$ cat src/rtl/gray_pkg.sv
// Shared types and constants for the grayscale conversion stage.
package gray_pkg;

  typedef enum logic [2:0] {
    IDLE,
    REQUESTING,
    CONVERTING,
    DRAINING,
    DONE
  } gray_state_t;

  localparam int unsigned COEF_R    = 77;
  localparam int unsigned COEF_G    = 150;
  localparam int unsigned COEF_B    = 29;
  localparam int unsigned ROUND_OFS = 128;

endpackage

$ cat src/rtl/grayscale_control_luma_core.sv
// Combinational RGB555 -> 5-bit luma; GRAY_LUMA_ROUND_EN selects rounding
// instead of truncation of the weighted sum.
module luma_core
  import gray_pkg::*;
(
  input  logic [14:0] rgb_i,
  output logic [4:0]  y_o
);

  logic [12:0] s_d;

  // Coefficients sum to 256, so the 13-bit sum cannot overflow even with rounding.
  always_comb begin
    s_d = 13'(COEF_R) * {8'd0, rgb_i[14:10]}
        + 13'(COEF_G) * {8'd0, rgb_i[9:5]}
        + 13'(COEF_B) * {8'd0, rgb_i[4:0]};
`ifdef GRAY_LUMA_ROUND_EN
    s_d = s_d + 13'(ROUND_OFS);
`endif
    y_o = s_d[12:8];
  end

endmodule

$ cat src/rtl/grayscale_control.sv
// Streams a frame from the capture buffer through luma conversion into the
// gray buffer with rq/ack arbitration. Optional macro: GRAY_LUMA_ROUND_EN.
module grayscale_control
  import gray_pkg::*;
#(
  parameter int unsigned depth    = 76800,
  parameter int unsigned addrBits = $clog2(depth)
) (
  input  logic                gray_clk,
  input  logic                reset,
  input  logic                ack_read,
  output logic                rq_read,
  output logic                reading,
  input  logic [14:0]         input_px_rgb,
  output logic [addrBits-1:0] read_addr,
  output logic                read_clk,
  input  logic                ack_write,
  output logic                rq_write,
  output logic                writing,
  output logic [14:0]         output_px_gray,
  output logic [addrBits-1:0] write_addr,
  output logic                write_clk,
  output logic                enable_mem,
  output logic                frame_done
);

  localparam logic [addrBits-1:0] LAST = addrBits'(depth - 1);

  gray_state_t         state_q;
  logic                rq_q, reading_q, writing_q, done_q, drain_q;
  logic [addrBits-1:0] raddr_q, a1_q, waddr_q;
  logic                v1_q, wen_q;
  logic [14:0]         gray_q;
  logic [4:0]          y_d;

  luma_core u_luma (
    .rgb_i (input_px_rgb),
    .y_o   (y_d)
  );

  always_ff @(posedge gray_clk) begin
    if (reset) begin
      state_q   <= IDLE;
      rq_q      <= 1'b0;
      reading_q <= 1'b0;
      writing_q <= 1'b0;
      done_q    <= 1'b0;
      drain_q   <= 1'b0;
      raddr_q   <= '0;
      a1_q      <= '0;
      v1_q      <= 1'b0;
      wen_q     <= 1'b0;
      waddr_q   <= '0;
      gray_q    <= '0;
    end else begin
      // Stage 2 retires whatever stage 1 captured; an abort below overrides the strobe.
      wen_q <= v1_q;
      if (v1_q) begin
        waddr_q <= a1_q;
        gray_q  <= {y_d, y_d, y_d};
      end
      v1_q   <= 1'b0;
      done_q <= 1'b0;

      case (state_q)
        IDLE: begin
          if (!ack_read && !ack_write) begin
            state_q <= REQUESTING;
            rq_q    <= 1'b1;
          end
        end
        REQUESTING: begin
          reading_q <= ack_read;
          writing_q <= ack_write;
          if (ack_read && ack_write) begin
            state_q <= CONVERTING;
            raddr_q <= '0;
          end
        end
        CONVERTING, DRAINING: begin
          if (!ack_read || !ack_write) begin
            state_q   <= IDLE;
            rq_q      <= 1'b0;
            reading_q <= 1'b0;
            writing_q <= 1'b0;
            wen_q     <= 1'b0;
            raddr_q   <= '0;
          end else if (state_q == CONVERTING) begin
            v1_q <= 1'b1;
            a1_q <= raddr_q;
            if (raddr_q == LAST) begin
              raddr_q <= '0;
              drain_q <= 1'b0;
              state_q <= DRAINING;
            end else begin
              raddr_q <= raddr_q + addrBits'(1);
            end
          end else begin
            drain_q <= 1'b1;
            if (drain_q) begin
              state_q   <= DONE;
              rq_q      <= 1'b0;
              reading_q <= 1'b0;
              writing_q <= 1'b0;
              done_q    <= 1'b1;
            end
          end
        end
        DONE: state_q <= IDLE;
        default: state_q <= IDLE;
      endcase
    end
  end

  assign rq_read        = rq_q;
  assign rq_write       = rq_q;
  assign reading        = reading_q;
  assign writing        = writing_q;
  assign read_addr      = raddr_q;
  assign write_addr     = waddr_q;
  assign output_px_gray = gray_q;
  assign enable_mem     = wen_q;
  assign frame_done     = done_q;
  assign read_clk       = gray_clk;
  assign write_clk      = gray_clk;

endmodule

$ cat config.mk
export PLATFORM = asap7
export DESIGN_NAME = grayscale_control
export DESIGN_NICKNAME = d
export VERILOG_FILES = /design/src/rtl/gray_pkg.sv /design/src/rtl/grayscale_control_luma_core.sv /design/src/rtl/grayscale_control.sv
export SDC_FILE = /design/constraint.sdc
export NUM_CORES = 1
export LEC_CHECK = 0
export BUFFER_PORTS_ARGS = -buffer_cell BUFx2_ASAP7_75t_R
export CAP_MARGIN = 20
export CORE_ASPECT_RATIO = 0.8
export CORE_MARGIN = 2
export CORE_UTILIZATION = 45
export CORNER = WC
export CTS_CLUSTER_SIZE = 14
export DETAILED_ROUTE_END_ITERATION = 12
export PLACE_DENSITY = 0.78
export SKIP_CTS_REPAIR_TIMING = 1
export SLEW_MARGIN = 20
export SYNTH_ARGS = -nofsm -noshare
export SYNTH_HDL_FRONTEND = slang
export SYNTH_SLANG_ARGS = --single-unit
export TNS_END_PERCENT = 30
$ cat constraint.sdc
# times in ps, capacitances in fF
create_clock -name gray_clk -period 1440 [get_ports gray_clk]
set_clock_uncertainty 20 [all_clocks]
set_input_delay 288 -clock gray_clk [delete_from_list [all_inputs] [get_ports gray_clk]]
set_output_delay 288 -clock gray_clk [all_outputs]
set_load 1 [all_outputs]
==> results.md <==
* Status: finished clean
* Die outline area at 276 sq um
* FF+latch area at 19.3 sq um
* Dominant combinational cell family by area after synthesis: simple AND/OR/NAND/NOR gates
* Overall via count from detail_route at 4801
* Post-synthesis area per instance at 0.117 sq um
* Effective utilization at floorplan at 46.0%
* Unrepaired setup endpoints after global routing: false
* Number of buffers inserted during clock tree synthesis at 9
* Die H at 15.3 um
* Highest net fanout along the worst path at 8
* Pwr/cell area at 2190 nW/um^2
* Worst slew pin tran at 211 ps
* Synthesized-area fraction occupied by and/or/nand/nor cells at 21.3%
* Area contributors post-synth: DFFHQNx1, BUFx2, XNOR2x2, FAx1, OA211x2
* Yosys top cell area share at 26.9%
* Post-synthesis share of cell area spent on full adders, half adders and majority gates at 8.87%
* Via density per instance at 6.81
* Cell count after synthesis at 612
* Final-stage net count at 661
* Number of warnings printed during yosys synthesis at 1
* Utilization after layout at 48.6%
* Post-synthesis xor/xnor area fraction at 10.6%
* Buffer type at the clock tree root: BUFx4
* CP required at 1132 ps
* Number of buffers on the longest clock path at 2
* Leading area contributor after synthesis: DFFHQNx1
* Setup CP Type: clock port to output pin
* TritonCTS clock tree: done
* Number of antenna cells inserted at 0
* F_max at 0.860 GHz
* Period utilisation layout at 80.9%
* Clk network pwr share at 22.8%
* Setup Slack @ Placement at 178 ps
* Weighted congestion at the end of routability-driven global placement at 0.574
* DP Area at 73.5 sq um
* I/O pin cnt at 76
* Detail Route Antenna Nets at 0
* Final TNS setup at 0 ps
* Post-synth net total at 655
* Flops & latches, synth at 66
* Share of the synthesized area in compound gates (AO/OA/AOI/OAI) at 17.4%
* Internal power consumption at 108 uW
* Final number of setup-violating endpoints at 0
* Count of standard-cell rows at 41
* Switching power share of the total at 34.1%
* Reg2reg path depth at 7
* Number of hold violations in the final report at 0
* Ratio of cells with drive above 1 in the final layout at 38.8%
* Detailed-route DRC error count at 0
* Area of combinational cells with multiple inputs at 41.6 sq um
* Relative area change from synthesis to final layout at 5.67%
* Count of cell types in the netlist at 38
* Most frequently used cell type in the post-synthesis netlist: INVx1
* Clock period minus final worst setup slack at 1164 ps
* Fill cell instance count of the final layout at 782
* Worst-skew pair later-pin latency at 92 ps
* Combinational power share at 50.5%
* Synth async-reset ratio at 0%
* Cell depth of the worst min-delay path at 2
* Sequential share of power at 26.7%
* IO Port Bufs at 75
* Max_slew headroom at 34.0%
* Sequential cell area fraction in the yosys report at 26.9%
* Routed WL per cell at 1.89 um
* Die X at 18.1 um
* CP Capture Type: output pin
* Arrival @ worst endpoint at 856 ps
* Maximum number of pins on one net before global-route repair at 45
* Ranking of synthesized cells by instance count: INVx1, BUFx2, DFFHQNx1
* HPWL after detailed placement at 1080 um
* Net Sw Power at 56.4 uW
* Main flop type after synthesis: DFFHQNx1
* First-pass GRT wire length at 2170 um
* VDD IR-drop max at 0.810 mV
* Leakage power summed over all cells at 946 nW
* CORE AREA at 155 sq um
* Number of violations of the max-capacitance limit at 0
* Final-report max-slew violation count at 0
* Sort of element at the start of the critical path: clock port
* Deepest level of the CTS H-tree at 3
* Number of search-and-repair iterations in the first detailed-routing pass at 4
* DRT Wirelength at 1330 um
* Overall overflow remaining after global route at 0
* Total global routing track utilization at 5.90%
* Netlist Area Pre-Place at 71.5 sq um
* Number of global-route vias before repair at 4653
* Final WS setup at 276 ps
* Power after layout at 165 uW
* Type of the worst min-delay path: register to register
* DRT iter0 DRCs at 156
* Post-route cell area at 75.6 sq um
* Clock transition at the register clock pins on the worst setup and hold paths after CTS at 33 ps
## cells in the final DEF, fill, tap and decap left out, types with 2 or more instances in the layout
| cell | count |
|---|---|
| INVx1 | 100 |
| BUFx2 | 78 |
| DFFHQNx1 | 65 |
| NAND2x1 | 51 |
| OA211x2 | 39 |
| AO21x1 | 38 |
| XNOR2x2 | 32 |
| AND3x1 | 29 |
| FAx1 | 24 |
| AND2x2 | 20 |
| OR3x1 | 15 |
| XOR2x2 | 14 |
| NOR2x1 | 13 |
| OA21x2 | 11 |
| MAJx2 | 11 |
| OR2x2 | 11 |
| OAI21x1 | 9 |
| BUFx4 | 9 |
| AND4x1 | 6 |
| OR5x1 | 6 |
| OR4x1 | 6 |
| AOI21x1 | 4 |
| BUFx4f | 4 |
| AO221x1 | 3 |
| OA31x2 | 3 |
| INVx2 | 2 |
| AO22x1 | 2 |
| INVx3 | 2 |
| AO32x1 | 2 |
| NAND3x1 | 2 |
| NOR3x1 | 2 |
## state kept, by name, indices dropped and copies added (netlist names)
signal and count:
a1_q 17, read_addr 17, write_addr 17, output_px_gray 5, state_q 3, drain_q 1
enable_mem 1, frame_done 1, reading 1, rq_read 1, v1_q 1, writing 1
## kinds of logic (layout without fill, tap and decap cells)
kind of cell,after synthesis,in the layout
xor+xnor,47,47
simple gates,165,165
buf+inv,186,197
compound gates,113,113
fa+ha+maj,35,35
flops,66,66
## power by group through the flow
stage	registers, mW	clock network (mW)	logic [mW]
floorplan	0.0456	0.00166	0.0768
global placement	0.0458	0.00166	0.0817
detailed placement	0.0458	0.00166	0.0830
CTS	0.0441	0.0381	0.0833
global route	0.0441	0.0396	0.0873
finish	0.0441	0.0377	0.0833
## routing by layer
| layer | track usage [%] | vias to the layer above | routed length [um] |
|---|---|---|---|
| M1 | - | 1890 | - |
| M2 | 13.4 | 2578 | 533 |
| M3 | 11.4 | 271 | 623 |
| M4 | 2.29 | 62 | 125 |
| M5 | 1.69 | 0 | 51 |
| M6 | 0 | 0 | 0 |
| M7 | 0 | - | 0 |
## worst max-delay path: stages
cell and delay [ps]:
BUFx4 45, BUFx4 54, BUFx2 36
## worst paths after layout
path / start / end / slack (ps)
worst max-delay path: gray_clk / write_clk / 276
worst min-delay path: writing / writing / 85
worst max register to register: state_q[0] / read_addr[16] / 862
worst min register to register: writing / writing / 85
## cell type report
| type | instances | share of cell area, % |
|---|---|---|
| Clock buffer | 17 | 2.88 |
| Clock inverter | 1 | 0.0965 |
| Inverter | 103 | 6.04 |
| Multi-Input combinational cell | 360 | 55.0 |
| Sequential cell | 66 | 25.5 |
| Tap cell | 82 | 3.16 |
| Timing Repair Buffer | 76 | 7.33 |
## per-stage QoR
stage | hold WS [ps] | cells
detailed placement | 85.9 | 689
CTS | 86.7 | 705
global placement | 82.5 | 689
global route | 90.1 | 705
floorplan | 79.3 | 612
finish | 85.1 | 705
No activity file was read; power rests on OpenSTA's default activity.
